==> config.mk <==
export PLATFORM = ihp-sg13g2
export DESIGN_NAME = i2c_master
export DESIGN_NICKNAME = d
export VERILOG_FILES = /design/src/rtl/i2c_master.sv
export SDC_FILE = /design/constraint.sdc
export NUM_CORES = 1
export LEC_CHECK = 0
export ABC_AREA = 1
export BUFFER_PORTS_ARGS = -buffer_cell sg13g2_buf_2
export CAP_MARGIN = 20
export CORE_MARGIN = 20
export CORE_UTILIZATION = 60
export DETAILED_ROUTE_END_ITERATION = 6
export PLACE_DENSITY = 0.83
export REMOVE_ABC_BUFFERS = 1
export SYNTH_ARGS = -nofsm -noshare
export SYNTH_HDL_FRONTEND = slang
export SYNTH_SLANG_ARGS = --single-unit
export TNS_END_PERCENT = 50
==> constraint.sdc <==
create_clock -name CLK -period 2.75 [get_ports CLK]
set_input_delay 0.55 -clock CLK [delete_from_list [all_inputs] [get_ports CLK]]
set_output_delay 0.55 -clock CLK [all_outputs]
set_load 0.1 [all_outputs]
==> src/rtl/i2c_master.sv <==
// i2c_master: single-master I2C register transaction controller with open-drain SDA
module i2c_master #(
  parameter int CLK_DIV = 25
) (
  input  logic       CLK,
  input  logic       Reset,
  input  logic       start,
  input  logic [6:0] dev_id,
  input  logic       rw,
  input  logic [7:0] reg_addr,
  input  logic [7:0] wdata,
  input  logic       iSDA,
  output logic       SCL,
  output logic       oSDA,
  output logic       busy,
  output logic       done,
  output logic       ack_err,
  output logic [7:0] rdata
);
  localparam int DW = $clog2(CLK_DIV);
  typedef enum logic [2:0] {IDLE, START, TXBYTE, RXACK, RSTART, RXBYTE, TXNACK, STOP} state_t;
  state_t state, nxt;
  logic [DW-1:0] div;
  logic [1:0] q, bi;
  logic [2:0] bitc;
  logic [6:0] dev_l;
  logic rw_l, nack, tick, bit_end, sample, accept, bi_inc;
  logic [7:0] reg_l, wdata_l, rx_sr, cur_byte;
  assign tick = div == DW'(CLK_DIV - 1);
  assign bit_end = tick && q == 2'd3;
  assign sample = tick && q == 2'd2 && (state == RXACK || state == RXBYTE);
  // a start held through the last STOP cycle chains straight into the next START
  assign accept = start && (state == IDLE || (state == STOP && bit_end));
  assign cur_byte = bi == 2'd0 ? {dev_l, 1'b0} : bi == 2'd1 ? reg_l : rw_l ? {dev_l, 1'b1} : wdata_l;
  assign bi_inc = state == RXACK && bit_end && (nxt == TXBYTE || nxt == RSTART);
  assign busy = state != IDLE;
  // state register plus quarter/bit/byte counters and transaction data
  always_ff @(posedge CLK) begin
    if (Reset) begin
      state <= IDLE;
      div <= '0;
      q <= '0;
      bitc <= '0;
      bi <= '0;
      done <= 1'b0;
      ack_err <= 1'b0;
      rdata <= '0;
      nack <= 1'b0;
      rx_sr <= '0;
      dev_l <= '0;
      rw_l <= 1'b0;
      reg_l <= '0;
      wdata_l <= '0;
    end else begin
      state <= nxt;
      div <= (accept || state == IDLE || tick) ? '0 : div + 1'b1;
      q <= (accept || state == IDLE) ? '0 : q + {1'b0, tick};
      bitc <= accept ? '0 : bitc + {2'b0, bit_end && (state == TXBYTE || state == RXBYTE)};
      bi <= accept ? '0 : bi + {1'b0, bi_inc};
      done <= state == STOP && bit_end;
      if (accept) begin
        dev_l <= dev_id;
        rw_l <= rw;
        reg_l <= reg_addr;
        wdata_l <= wdata;
        ack_err <= 1'b0;
      end else if (sample && state == RXACK && iSDA)
        ack_err <= 1'b1;
      if (sample) begin
        nack <= iSDA;
        rx_sr <= {rx_sr[6:0], iSDA};
      end
      if (state == STOP && bit_end && rw_l && !ack_err)
        rdata <= rx_sr;
    end
  end
  // next state, advanced at the end of each bit period
  always_comb begin
    nxt = state;
    if (accept)
      nxt = START;
    else if (bit_end)
      case (state)
        START, RSTART: nxt = TXBYTE;
        TXBYTE: nxt = bitc == 3'd7 ? RXACK : TXBYTE;
        RXACK: nxt = (nack || (bi == 2'd2 && !rw_l)) ? STOP : bi == 2'd2 ? RXBYTE : (bi == 2'd1 && rw_l) ? RSTART : TXBYTE;
        RXBYTE: nxt = bitc == 3'd7 ? TXNACK : RXBYTE;
        TXNACK: nxt = STOP;
        STOP: nxt = IDLE;
        default: nxt = state;
      endcase
  end
  // bus waveforms per state and quarter; data bits keep SCL high in Q1-Q2
  always_comb begin
    SCL = state == IDLE || (state == START ? q != 2'd3 : state == STOP ? q != 2'd0 : q[0] ^ q[1]);
    oSDA = (state == START || state == RSTART) ? ~q[1] : state == STOP ? q[1] : state == TXBYTE ? cur_byte[~bitc] : 1'b1;
  end
endmodule

# Word level (Yosys, flattened, before mapping)
# Index checks and enable logic that the tools add are counted.
# W data, S select, Z words.
# classes
addsub	4
n_lt_le_gt_ge	1
eq_ne	16
mux	18
bitwise_logic	3
reduce_logical	33
# ops
op	count
$mux W8	3
$eq A3 B3 Y1 const B	6
$pmux W3 S6	1
$mux W3	5
$logic_and A1 B1 Y1	14
$eq A3 B2 Y1 const B	3
$logic_or A1 B1 Y1	9
$reduce_or A2 Y1	4
$mux W1	7
$eq A2 B2 Y1 const B	3
$add A5 B1 Y5 const B	1
$eq A5 B5 Y1 const B	1
$add A2 B1 Y2	2
$lt A3 B4 Y1 const B	1
$add A3 B1 Y3	1
$bmux W1 S3	1
$eq A3 B1 Y1 const B	1
$logic_not A3 Y1	1
$not A3 Y3	1
$reduce_bool A3 Y1	1
$eq A2 B1 Y1 const B	1
$logic_not A1 Y1	2
$logic_not A2 Y1	1
$mux W2	1
4 further kinds	4
# totals
regBits	58
in_bits	28
out_inout_bits	13
elab_cells	89

# Depth between registers and ports, before layout
# Gate-level depths: netlist of run 1.
# logic_depth
depth_word	12
ltp_mapped	13
depth_no_buf	13

# Worst setup path before layout of run 1
# Ideal clock, no wire load.
# synth_path
path_type	reg2out
from	reg state[1]
to	out SCL
t_arrival_ps	1314
required_time_ps	2200
slack_ps	886
stages_incl_launch_ff	6
path_buffers	0
cell_sequence	dfrbpq_1 -> nor2_1 -> inv_1 -> nor2_1 -> inv_1 -> nand2_1
# synth_between
elab_chain_len	4
word_cells_on_any_way	6
classes_between	2 x eq/ne; 2 x mux; 2 x reduce/logical
# synth_lines
item	line_no	text
start: declaration	22	state_t state, nxt;
start signal: assignment	55	state <= nxt;
$eq A3 B3 Y1	95	SCL = state == IDLE || (state == START ? q != 2'd3 : state == STOP ? q != 2'd0 : q[0] ^ q[1]);
$mux W1 (2 in a row)	95	
$logic_or A1 B1 Y1 *	95	
end: declaration	13	output logic SCL,
# Every way passes the cells marked *; elsewhere a longest branch is shown, timed or not.

# Worst setup path after layout of run 1
# layout_path
from	reg bi[1]
to	out oSDA
# layout_between
elab_chain_len	8
word_cells_on_any_way	9
classes_between	1 x eq/ne; 7 x mux; 1 x reduce/logical
# layout_lines
item	line_no	text
start: declaration	24	logic [1:0] q, bi;
start signal: assignment	59	bi <= accept ? '0 : bi + {1'b0, bi_inc};
$eq A2 B1 Y1	34	assign cur_byte = bi == 2'd0 ? {dev_l, 1'b0} : bi == 2'd1 ? reg_l : rw_l ? {dev_l, 1'b1} : wdata_l;
$mux W8	34	
$mux W8 *	34	
$bmux W1 S3 *	96	oSDA = (state == START || state == RSTART) ? ~q[1] : state == STOP ? q[1] : state == TXBYTE ? cur_byte[~bitc] ...
$mux W1 (implied by the code) *	96	
$mux W1 * (3 in a row)	96	
end: declaration	14	output logic oSDA,
# Every way passes the cells marked *; elsewhere a longest branch is shown, timed or not. The select of a mux whose other input is x is not followed.

==> results.md, run 1 <==
* Synth Area per Inst at 14.4 µm²
* Hold_buf cts at 0
* FF+latch count, synth at 57
* Layout area overhead at 22.2%
* H-tree depth at 4
* Via count at 2581
* Initial antenna violation count at 0
* Setup TNS at 0 ps
* TritonCTS Sinks at 57
* DRT Pass-1 Iters at 4
* Final core utilization at 0.763
* Final antenna-violating net count at 0
* Worst R2R Start: state[1]$_SDFF_PP0_
* Post-synth top area share at 0.524
* Setup Buffers After CTS at 0
* Ant diodes at 0
* Number of global-route vias before repair at 2631
* Post-synth top area cell: dfrbpq_1
* R2R depth at 9
* Hold Path Stages at 2
* CTS tree: built
* Period utilisation layout at 0.799
* Worst ir drop on vdd at 0.00397 V
* Violated checks: fanout limit
* Core Region at 0.00853 mm²
* Crit path kind: register to output pin
* Sequential-to-total area share from yosys stat at 0.524
* Final setup fails at 0
* TritonCTS buffer count at 17
* Post-synth cell types at 28
* Placed cell count at 471
* Finished layout cell area at 0.00652 mm²
* NumNets Final at 518
* Max-Cap Viols at 0
* Overflow after GRT at 0
* Worst skew pair latency at 330 ps
* R2r setup slk at 1230 ps
* Die width at 134 µm
* Most frequent cells after synthesis: 62 x inv_1, 60 x nand2_1, 57 x a21oi_1, 57 x dfrbpq_1, 50 x o21ai_1
* Top FF cell, synth: dfrbpq_1
* Largest net degree at the start of global routing at 17
* Worst path required time at 2200 ps
* Initial DRC count at 124
* Hold Fails Final Rpt at 0
* Critical Path Start Type: register
* Placed Area at 0.00609 mm²
* Vias per std cell at 5.21
* Max-fanout violation count at 1
* Post-place setup slack at 896 ps
* Worst hold path type: register to register
* Share of layout cells above drive strength 1 at 0.145
* DRC at 0
* Most common cell in the netlist: inv_1
* Min-delay src: rdata[5]$_SDFFE_PP0P_
* Placed wire-length estimate at 7000 µm
* Die height at 134 µm
* Measured slew at the worst slew-check pin at 221 ps
* Synth Instances at 371
* Fmax at 0.455 GHz
* FP Rows at 24
* Starting density of the core at 0.625
* CTS clk-pin slew, worst paths at 30 ps
* Status: finished with violations
* Root Driver: buf_4
* Count of pins over their slew limit at 0
* Post-Route WL at 9130 µm
* Crit. End Element: output pin
* CP arrival at 1650 ps
* Mapped Area at 0.00533 mm²
* Tap Cells at 0
* CP max FO at 8
* Port Buf Inserts at 40
* Top post-synthesis cells by area: dfrbpq_1 52%, a21oi_1 9.7%, o21ai_1 8.5%
* Post-layout minimum cycle time at 2200 ps
* Endpoint, Worst Hold: rdata[5]$_SDFFE_PP0P_
* Yosys Warn Count at 1
* Reg-to-reg endpoint: wdata_l[1]$_SDFFE_PP0P_
* # IOs at 41
* Pwr Total at 1.96 mW
* Hold Worst Slack at 284 ps
* Final non-filler cell total at 495
* Slew headroom at 0.912
* LEAKAGE at 159 nW
* DR WL/cell at 18.5 µm
* Total Routing Usage GR at 0.0766
* Max clock buf depth at 2
* Die area at 0.0180 mm²
* Routability cong. at 0.507
* First-pass GRT wire length at 15200 µm
* Clk_skew at 4.00 ps
* Final WS setup at 553 ps
* Power per cell area at 301 mW/mm²
* Post-cts gate resize count at 0
* Unrepaired setup endpoints after global routing: no
[worst max-delay path by stage]
stage | startpoint | to | slack [ps] | depth (start not counted)
finish | bi[1]$_SDFF_PP0_ | oSDA | 550 | 14
global route | bi[1]$_SDFF_PP0_ | oSDA | 390 | 14
CTS | bi[1]$_SDFF_PP0_ | oSDA | 540 | 14
detailed placement | bi[1]$_SDFF_PP0_ | oSDA | 900 | 14
global placement | bi[1]$_SDFF_PP0_ | oSDA | 960 | 14
floorplan | state[1]$_SDFF_PP0_ | div[2]$_SDFF_PP0_ | 690 | 10
[layout make-up]
class	count	area, µm²
timing repair buffer	58	494
fill	394	2020
clock buffer	17	392
sequential	57	2790
multi-input combinational	232	2010
clock inverter	7	38.1
tie	57	414
inverter	67	377
[cell usage in the layout (no fill, tap or decap), types with 2 or more instances in the layout]
| cell type | count |
|---|---|
| inv_1 | 69 |
| nand2_1 | 60 |
| a21oi_1 | 57 |
| dfrbpq_1 | 57 |
| tiehi | 57 |
| o21ai_1 | 50 |
| buf_2 | 40 |
| nor2_1 | 24 |
| buf_1 | 18 |
| buf_8 | 16 |
| nand3_1 | 12 |
| nor3_1 | 7 |
| inv_2 | 4 |
| nor2_2 | 4 |
| nor2b_1 | 3 |
| nor2b_2 | 2 |
| nand2_2 | 2 |
| and3_1 | 2 |
| nand4_1 | 2 |
[registers in the layout, indices dropped and copies added (netlist names)]
name and count:
ack_err 1, bi 2, bitc 3, dev_l 7, div 5, done 1, q 2, rdata 8
reg_l 8, rw_l 1, rx_sr 8, state 3, wdata_l 8
[critical path: stages, from the launching register on]
cell and delay (ps):
dfrbpq_1 230, inv_2 80, nand2_1 180, nand2_1 70, inv_1 90, a21oi_1 80, nand2_1 70, nand2_1 40
nand2_1 50, nor2_1 60, nor2_1 40, nand2_1 40, nand2_1 50, nand2_1 40, buf_2 220
[where the power goes]
group	total [mW]	switching [mW]	internal [mW]
logic	0.109	0.0730	0.0358
clock network	0.687	0.242	0.445
registers	1.17	0.0102	1.16
[kinds of logic after synthesis]
group,Yosys count,synth area share
compound gates,109,0.187
other cells,1,0.00136
simple gates,122,0.186
xor+xnor,1,0.00272
flops,57,0.524
buf+inv,81,0.0983
[layer usage]
| layer | vias to the layer above | global-route usage | wire length, µm |
|---|---|---|---|
| Metal5 | - | 0 | 33 |
| Metal4 | 3 | 0 | 325 |
| Metal3 | 56 | 0.115 | 3910 |
| Metal2 | 1099 | 0.202 | 4870 |
| Metal1 | 1423 | - | - |
No activity file was read; power rests on OpenSTA's default activity.
==> run 2: changes to the inputs <==
- CORE_UTILIZATION: 60 -> 52
- PLACE_DENSITY: 0.83 -> 0.76
- clock period: 2.75 -> 1.9 ns (I/O delays scaled with it)
==> run 2 against run 1 <==
The flow still finishes with violations (fanout limit). Utilization down 9.0 points. Final area up 2.4%. Setup slack got worse by 490 ps. Count of clock-buffer cells in the layout stayed put. Via count increased by 0.43%. Global-route usage fell by 1.2 points. Largest power group unchanged. Highest routed layer is now Metal4.
==> results.md, run 2 (synthesis results as in run 1) <==
* Final core utilization at 0.674 (-0.0898)
* Hold Path Stages at 2 (unchanged)
* Power per cell area at 426 mW/mm² (+42%)
* Setup TNS at 0 ps (unchanged)
* Port Buf Inserts at 40 (unchanged)
* Finished layout cell area at 0.00667 mm² (+2.4%)
* R2r setup slk at 500 ps (-730 ps)
* Status: finished with violations
* Final non-filler cell total at 505 (+2.0%)
* DR WL/cell at 18.1 µm (-1.9%)
* Routability cong. at 0.489 (-3.5%)
* Die width at 141 µm (+5.2%)
* Share of layout cells above drive strength 1 at 0.180 (+0.0347)
* Initial antenna violation count at 0 (unchanged)
* Die height at 141 µm (+5.2%)
* CP max FO at 4 (-4)
* CP top delay family: simple AND/OR/NAND/NOR gates
* Logic pwr share at 0.057 (+0.002)
* LEAKAGE at 232 nW (+46%)
* Pwr Total at 2.85 mW (+45%)
* Max-Cap Viols at 0 (unchanged)
* Post-Route WL at 9140 µm (about the same)
* Via count at 2592 (+0.43%)
* Measured slew at the worst slew-check pin at 261 ps (+39.6 ps)
* Max-fanout violation count at 1 (unchanged)
* Post-layout minimum cycle time at 1840 ps
* Slew headroom at 0.896 (-0.0158)
* Final setup fails at 0 (unchanged)
* Root Driver: buf_4
* Hold Worst Slack at 191 ps (-92.7 ps)
* Post-place setup slack at 193 ps (-703 ps)
* Worst hold path type: primary input to register
* Reg-to-reg endpoint: reg_l[5]$_SDFFE_PP0P_
* CTS clk-pin slew, worst paths at 30 ps (about the same)
* Critical Path Start Type: register
* Cells along the critical path: buf_2, buf_1, nor2_2, a21oi_2, o21ai_1, nor2b_1, nor2b_1, nor2_1, nor2_1, nand2_2, nand2_2, nand2_2, buf_8
* Number of global-route vias before repair at 2530 (-3.8%)
* Placed cell count at 473 (+0.42%)
* Ant diodes at 0 (unchanged)
* Final WS setup at 63.4 ps (-490 ps)
* Worst path required time at 1520 ps (-680 ps)
* Clk pwr share at 0.349 (about the same)
* Total Routing Usage GR at 0.0647 (-0.0118)
* Max incr delay on CP at 200 ps (-30 ps)
* CP most frequent cell: nand2_2
* R2R depth at 8 (-1)
* Die area at 0.0200 mm² (+11%)
* Hold Fails Final Rpt at 0 (unchanged)
* Crit path kind: register to output pin
* Overflow after GRT at 0 (unchanged)
* Worst skew pair latency at 330 ps (about the same)
* Count of pins over their slew limit at 0 (unchanged)
* Switch share at 0.165 (-0.000217)
* Initial DRC count at 158 (+27%)
* Layout area overhead at 25.1%
* Final antenna-violating net count at 0 (unchanged)
* Hold_buf cts at 0 (unchanged)
* Most frequent cells in the layout: 67 x inv_1, 57 x tiehi, 54 x nand2_1, 54 x a21oi_1, 54 x dfrbpq_1
* Int Power at 2.37 mW (+45%)
* Commonest non-fill, non-tap cell in the layout: inv_1
* Vias per std cell at 5.13 (-1.6%)
* # IOs at 41 (unchanged)
* First-pass GRT wire length at 14600 µm (-4.4%)
* WP buf/inv at 3 (unchanged)
* NumNets Final at 528 (+1.9%)
* Tap Cells at 0 (unchanged)
* Violated checks: fanout limit
* Clk_skew at 7.33 ps (+3.33 ps)
* Sw Pwr at 0.471 mW (+45%)
* Worst R2R Start: state[1]$_SDFF_PP0_
* Sequential Power Share at 0.593 (-0.002)
* DRC at 0 (unchanged)
* CP max-delay cell: dfrbpq_2
* Worst ir drop on vdd at 0.00561 V (+41%)
* FP Rows at 26 (+8.3%)
* H-tree depth at 4 (unchanged)
* Min-delay src: Reset
* Placed Area at 0.00611 mm² (+0.36%)
* CP arrival at 1460 ps (-190 ps)
* Period utilisation layout at 0.967
* Endpoint, Worst Hold: state[0]$_SDFF_PP0_
* Largest net degree at the start of global routing at 17 (unchanged)
* Crit. End Element: output pin
* TritonCTS buffer count at 17 (unchanged)
* DRT Pass-1 Iters at 4 (unchanged)
* TritonCTS Sinks at 57 (unchanged)
* Max clock buf depth at 2 (unchanged)
* Core Region at 0.00991 mm² (+16%)
* CTS tree: built
* Placed wire-length estimate at 7210 µm (+2.9%)
* Fmax at 0.544 GHz
* Starting density of the core at 0.538 (-0.0865)
==> run 2: cell types whose count changed in the layout (fill, tap and decap cells not counted), sizes merged <==
cell and change:
buf +10
==> run 2: power groups by stage <==
stage                     clock network, mW  logic, mW  registers [mW]
after floorplan                           0      0.105            1.70
after global placement                    0      0.153            1.70
after detailed placement                  0      0.156            1.70
after CTS                              1.01      0.159            1.69
after global routing                   1.07      0.184            1.69
final                                 0.994      0.163            1.69
==> run 2: final cells by class <==
class	instances	area, µm²
fill	514	3230
multi-input combinational	232	2050
clock inverter	7	38.1
sequential	57	2800
tie	57	414
timing repair buffer	68	593
clock buffer	17	392
inverter	67	388
==> run 2: worst register-to-register path: stages (launching register included) <==
cell and delay, ps:
dfrbpq_1 240, nand2_1 110, nor2_2 110, nand3_1 160
a21oi_2 90, buf_1 170, buf_1 200, o21ai_1 90
a21oi_1 80
==> run 2: repair_timing <==
item | CTS | global route
setup endpoints to repair | 1 | 1
gates resized for setup | 7 | 13
pin swaps | 0 | 3
setup buffers | 0 | 8
==> run 2: how the worst max path moves through the flow <==
stage | startpoint | to | slack [ps] | cells past startpoint
floorplan | state[1]$_SDFF_PP0_ | div[2]$_SDFF_PP0_ | -160 | 10
global placement | bi[1]$_SDFF_PP0_ | oSDA | 250 | 14
detailed placement | bi[1]$_SDFF_PP0_ | oSDA | 190 | 14
CTS | bi[1]$_SDFF_PP0_ | oSDA | 20 | 14
global route | bi[1]$_SDFF_PP0_ | oSDA | -50 | 14
finish | bi[1]$_SDFF_PP0_ | oSDA | 60 | 13
==> run 2: routing by layer <==
| metal | part of all wire | GRT usage | vias to the layer above | routed length (µm) |
|---|---|---|---|---|
| Metal5 | 0 | 0 | - | 0 |
| Metal4 | 0.032 | 0 | 0 | 296 |
| Metal3 | 0.40 | 0.0935 | 67 | 3620 |
| Metal2 | 0.57 | 0.176 | 1087 | 5220 |
| Metal1 | - | - | 1438 | - |
==> run 3: changes to the inputs <==
==> constraint.sdc (replaced) <==
create_clock -name CLK -period 1.9 [get_ports CLK]
set_input_delay 0 -clock CLK [delete_from_list [all_inputs] [get_ports CLK]]
set_output_delay 0 -clock CLK [all_outputs]
set_load 0.1 [all_outputs]
==> run 3 against run 2 <==
Clock skew shrank 3.2 ps. Non-clock buffer count grew 19. Maximum frequency grew 9.2%. Clock power is essentially flat. Largest power group unchanged. Setup slack gained 160 ps. Critical path depth grew 1. Combinational power grew 21%. Sequential cell count is the same. The run still ends with fanout limit unresolved. Largest cell class unchanged. First-iteration DRC count shrank 22%.
==> results.md, run 3 (synthesis results as in run 1) <==
* CTS clk-pin slew, worst paths at 30 ps (about the same)
* DR WL/cell at 18.6 µm (+2.9%)
* Max-fanout violation count at 1 (unchanged)
* First-pass GRT wire length at 16000 µm (+9.5%)
* Worst ir drop on vdd at 0.00488 V (-13%)
* Sequential Power Share at 0.586 (-0.007)
* TritonCTS buffer count at 17 (unchanged)
* Core Region at 0.00991 mm² (unchanged)
* Max-Cap Viols at 0 (unchanged)
* DRT Pass-1 Iters at 4 (unchanged)
* Largest net degree at the start of global routing at 17 (unchanged)
* Placed wire-length estimate at 7290 µm (+1.2%)
* Unrepaired setup endpoints after global routing: no
* Via count at 2706 (+4.4%)
* Max incr delay on CP at 230 ps (+30 ps)
* Layout area overhead at 31.2%
* Final core utilization at 0.706 (+0.0324)
* Post-Route WL at 9760 µm (+6.8%)
* Port Buf Inserts at 40 (unchanged)
* Sw Pwr at 0.477 mW (+1.3%)
* Int Power at 2.40 mW (+1.3%)
* Worst R2R Start: state[1]$_SDFF_PP0_
* Max clock buf depth at 2 (unchanged)
* Initial DRC count at 123 (-22%)
* FP Rows at 26 (unchanged)
* WP buf/inv at 3 (unchanged)
* CP max-delay cell: dfrbpq_1
* DRC at 0 (unchanged)
* CP arrival at 1680 ps (+220 ps)
* NumNets Final at 547 (+3.6%)
* Crit. End Element: output pin
* Min-delay src: start
* Crit path kind: register to output pin
* Share of layout cells above drive strength 1 at 0.141 (-0.0390)
* Final setup fails at 0 (unchanged)
* # IOs at 41 (unchanged)
* Starting density of the core at 0.538 (unchanged)
* Critical Path Start Type: register
* Root Driver: buf_4
* Worst hold path type: primary input to register
* Violated checks: fanout limit
* Hold Fails Final Rpt at 0 (unchanged)
* Most frequent cells in the layout: 69 x inv_1, 59 x nand2_1, 57 x a21oi_1, 57 x dfrbpq_1, 57 x tiehi
* Clk pwr share at 0.346 (-0.003)
* CP startpoint: rw_l$_SDFFE_PP0P_
* Tap Cells at 0 (unchanged)
* CP most frequent cell: nand2_1
* Commonest non-fill, non-tap cell in the layout: inv_1
* CTS tree: built
* Number of global-route vias before repair at 2743 (+8.4%)
* Initial antenna violation count at 0 (unchanged)
* Switch share at 0.166 (about the same)
* LEAKAGE at 224 nW (-3.4%)
* Cells along the critical path: inv_1, nand2_1, nand2_1, inv_1, a21oi_1, nand2_1, nand2_1, nand2_1, nor2_1, nor2_1, nand2_1, nand2_1, nand2_1, buf_2
* Slew headroom at 0.879 (-0.0169)
* CP top delay family: simple AND/OR/NAND/NOR gates
* Final non-filler cell total at 524 (+3.8%)
* Ant diodes at 0 (unchanged)
* Worst path required time at 1900 ps (+380 ps)
* Pwr Total at 2.88 mW (+1.3%)
* Vias per std cell at 5.16 (+0.61%)
* Logic pwr share at 0.068 (+0.011)
* Die area at 0.0200 mm² (unchanged)
* CP max FO at 6 (+2)
* Die height at 141 µm (unchanged)
* Count of pins over their slew limit at 0 (unchanged)
* Clk_skew at 4.13 ps (-3.20 ps)
* Final antenna-violating net count at 0 (unchanged)
* Period utilisation layout at 0.885 (-0.0818)
* Die width at 141 µm (unchanged)
* Measured slew at the worst slew-check pin at 303 ps (+42.3 ps)
* Total Routing Usage GR at 0.0722 (+0.00747)
* Placed cell count at 471 (-0.42%)
* Status: finished with violations
* Worst skew pair latency at 330 ps (about the same)
* Overflow after GRT at 0 (unchanged)
* Power per cell area at 412 mW/mm² (-3.4%)
* H-tree depth at 4 (unchanged)
* Fmax at 0.595 GHz (+9.2%)
* TritonCTS Sinks at 57 (unchanged)
* Routability cong. at 0.488 (-0.22%)
* Post-layout minimum cycle time at 1680 ps (-155 ps)
[run 3: changes by cell type in the layout (fill, tap and decap cells not counted), moves of 2 or more]
cell / change
dlygate4sd3_1: +29
a21oi_1: +3
nand2_2: -5
buf_1: -7
dfrbpq_1: +3
nand2_1: +5
a21oi_2: -3
dfrbpq_2: -3
inv_1: +2
inv_4: -2
[run 3: power by group through the flow]
| stage | clock network (mW) | logic [mW] | registers [mW] |
|---|---|---|---|
| 3_3_place_gp | 0 | 0.151 | 1.70 |
| 3_5_place_dp | 0 | 0.154 | 1.70 |
| 2_1_floorplan | 0 | 0.105 | 1.70 |
| 6_report | 0.997 | 0.197 | 1.69 |
| 4_1_cts | 1.02 | 0.193 | 1.69 |
| 5_1_grt | 1.07 | 0.219 | 1.69 |
[run 3: layout make-up]
class | instances | area, µm²
clock inverters | 7 | 38.1
inverters | 67 | 377
fillers | 476 | 2910
flip-flops and latches | 57 | 2790
clock buffers | 17 | 392
multi-input cells | 232 | 2010
repair buffers | 87 | 969
tie cells | 57 | 414
[run 3: layer usage]
metal,global-route usage,share of wire,routed length [µm]
Metal2,0.193,0.58,5630
Metal3,0.106,0.40,3900
Metal4,0,0.020,193
Metal5,0,0.0031,30
[run 3: stage by stage]
step           area (µm²)  setup slack (ps)  TNS, ps  hold slack (ps)
2_1_floorplan        5590              -156    -1150             55.9
6_report             6990               219        0             92.7
5_1_grt              6990              76.4        0              105
4_1_cts              6990               132        0             79.6
3_3_place_gp         6090               383        0              148
3_5_place_dp         6090               344        0              148
[run 3: worst paths after layout]
| check | endpoint | slack, ps | depth (start not counted) |
|---|---|---|---|
| setup / recovery | oSDA | 220 | 14 |
| hold / removal | wdata_l[4]$_SDFFE_PP0P_ | 90 | 5 |
| setup reg to reg | wdata_l[0]$_SDFFE_PP0P_ | 230 | 8 |
| hold reg to reg | rdata[3]$_SDFFE_PP0P_ | 280 | 2 |
[run 3: worst register-to-register path: stages (launching register included)]
cell and delay [ps]:
dfrbpq_1 240, nand2_1 130, nor2_2 120, nand3_1 160
a21oi_2 200, buf_1 160, o21ai_1 80, a21oi_1 80
dlygate4sd3_1 390
[run 3: what timing repair did]
item	in CTS	in global routing
gates resized for setup	0	1
hold endpoints to repair	28	0
setup buffers	0	0
setup endpoints to repair	0	1
hold buffers	29	0
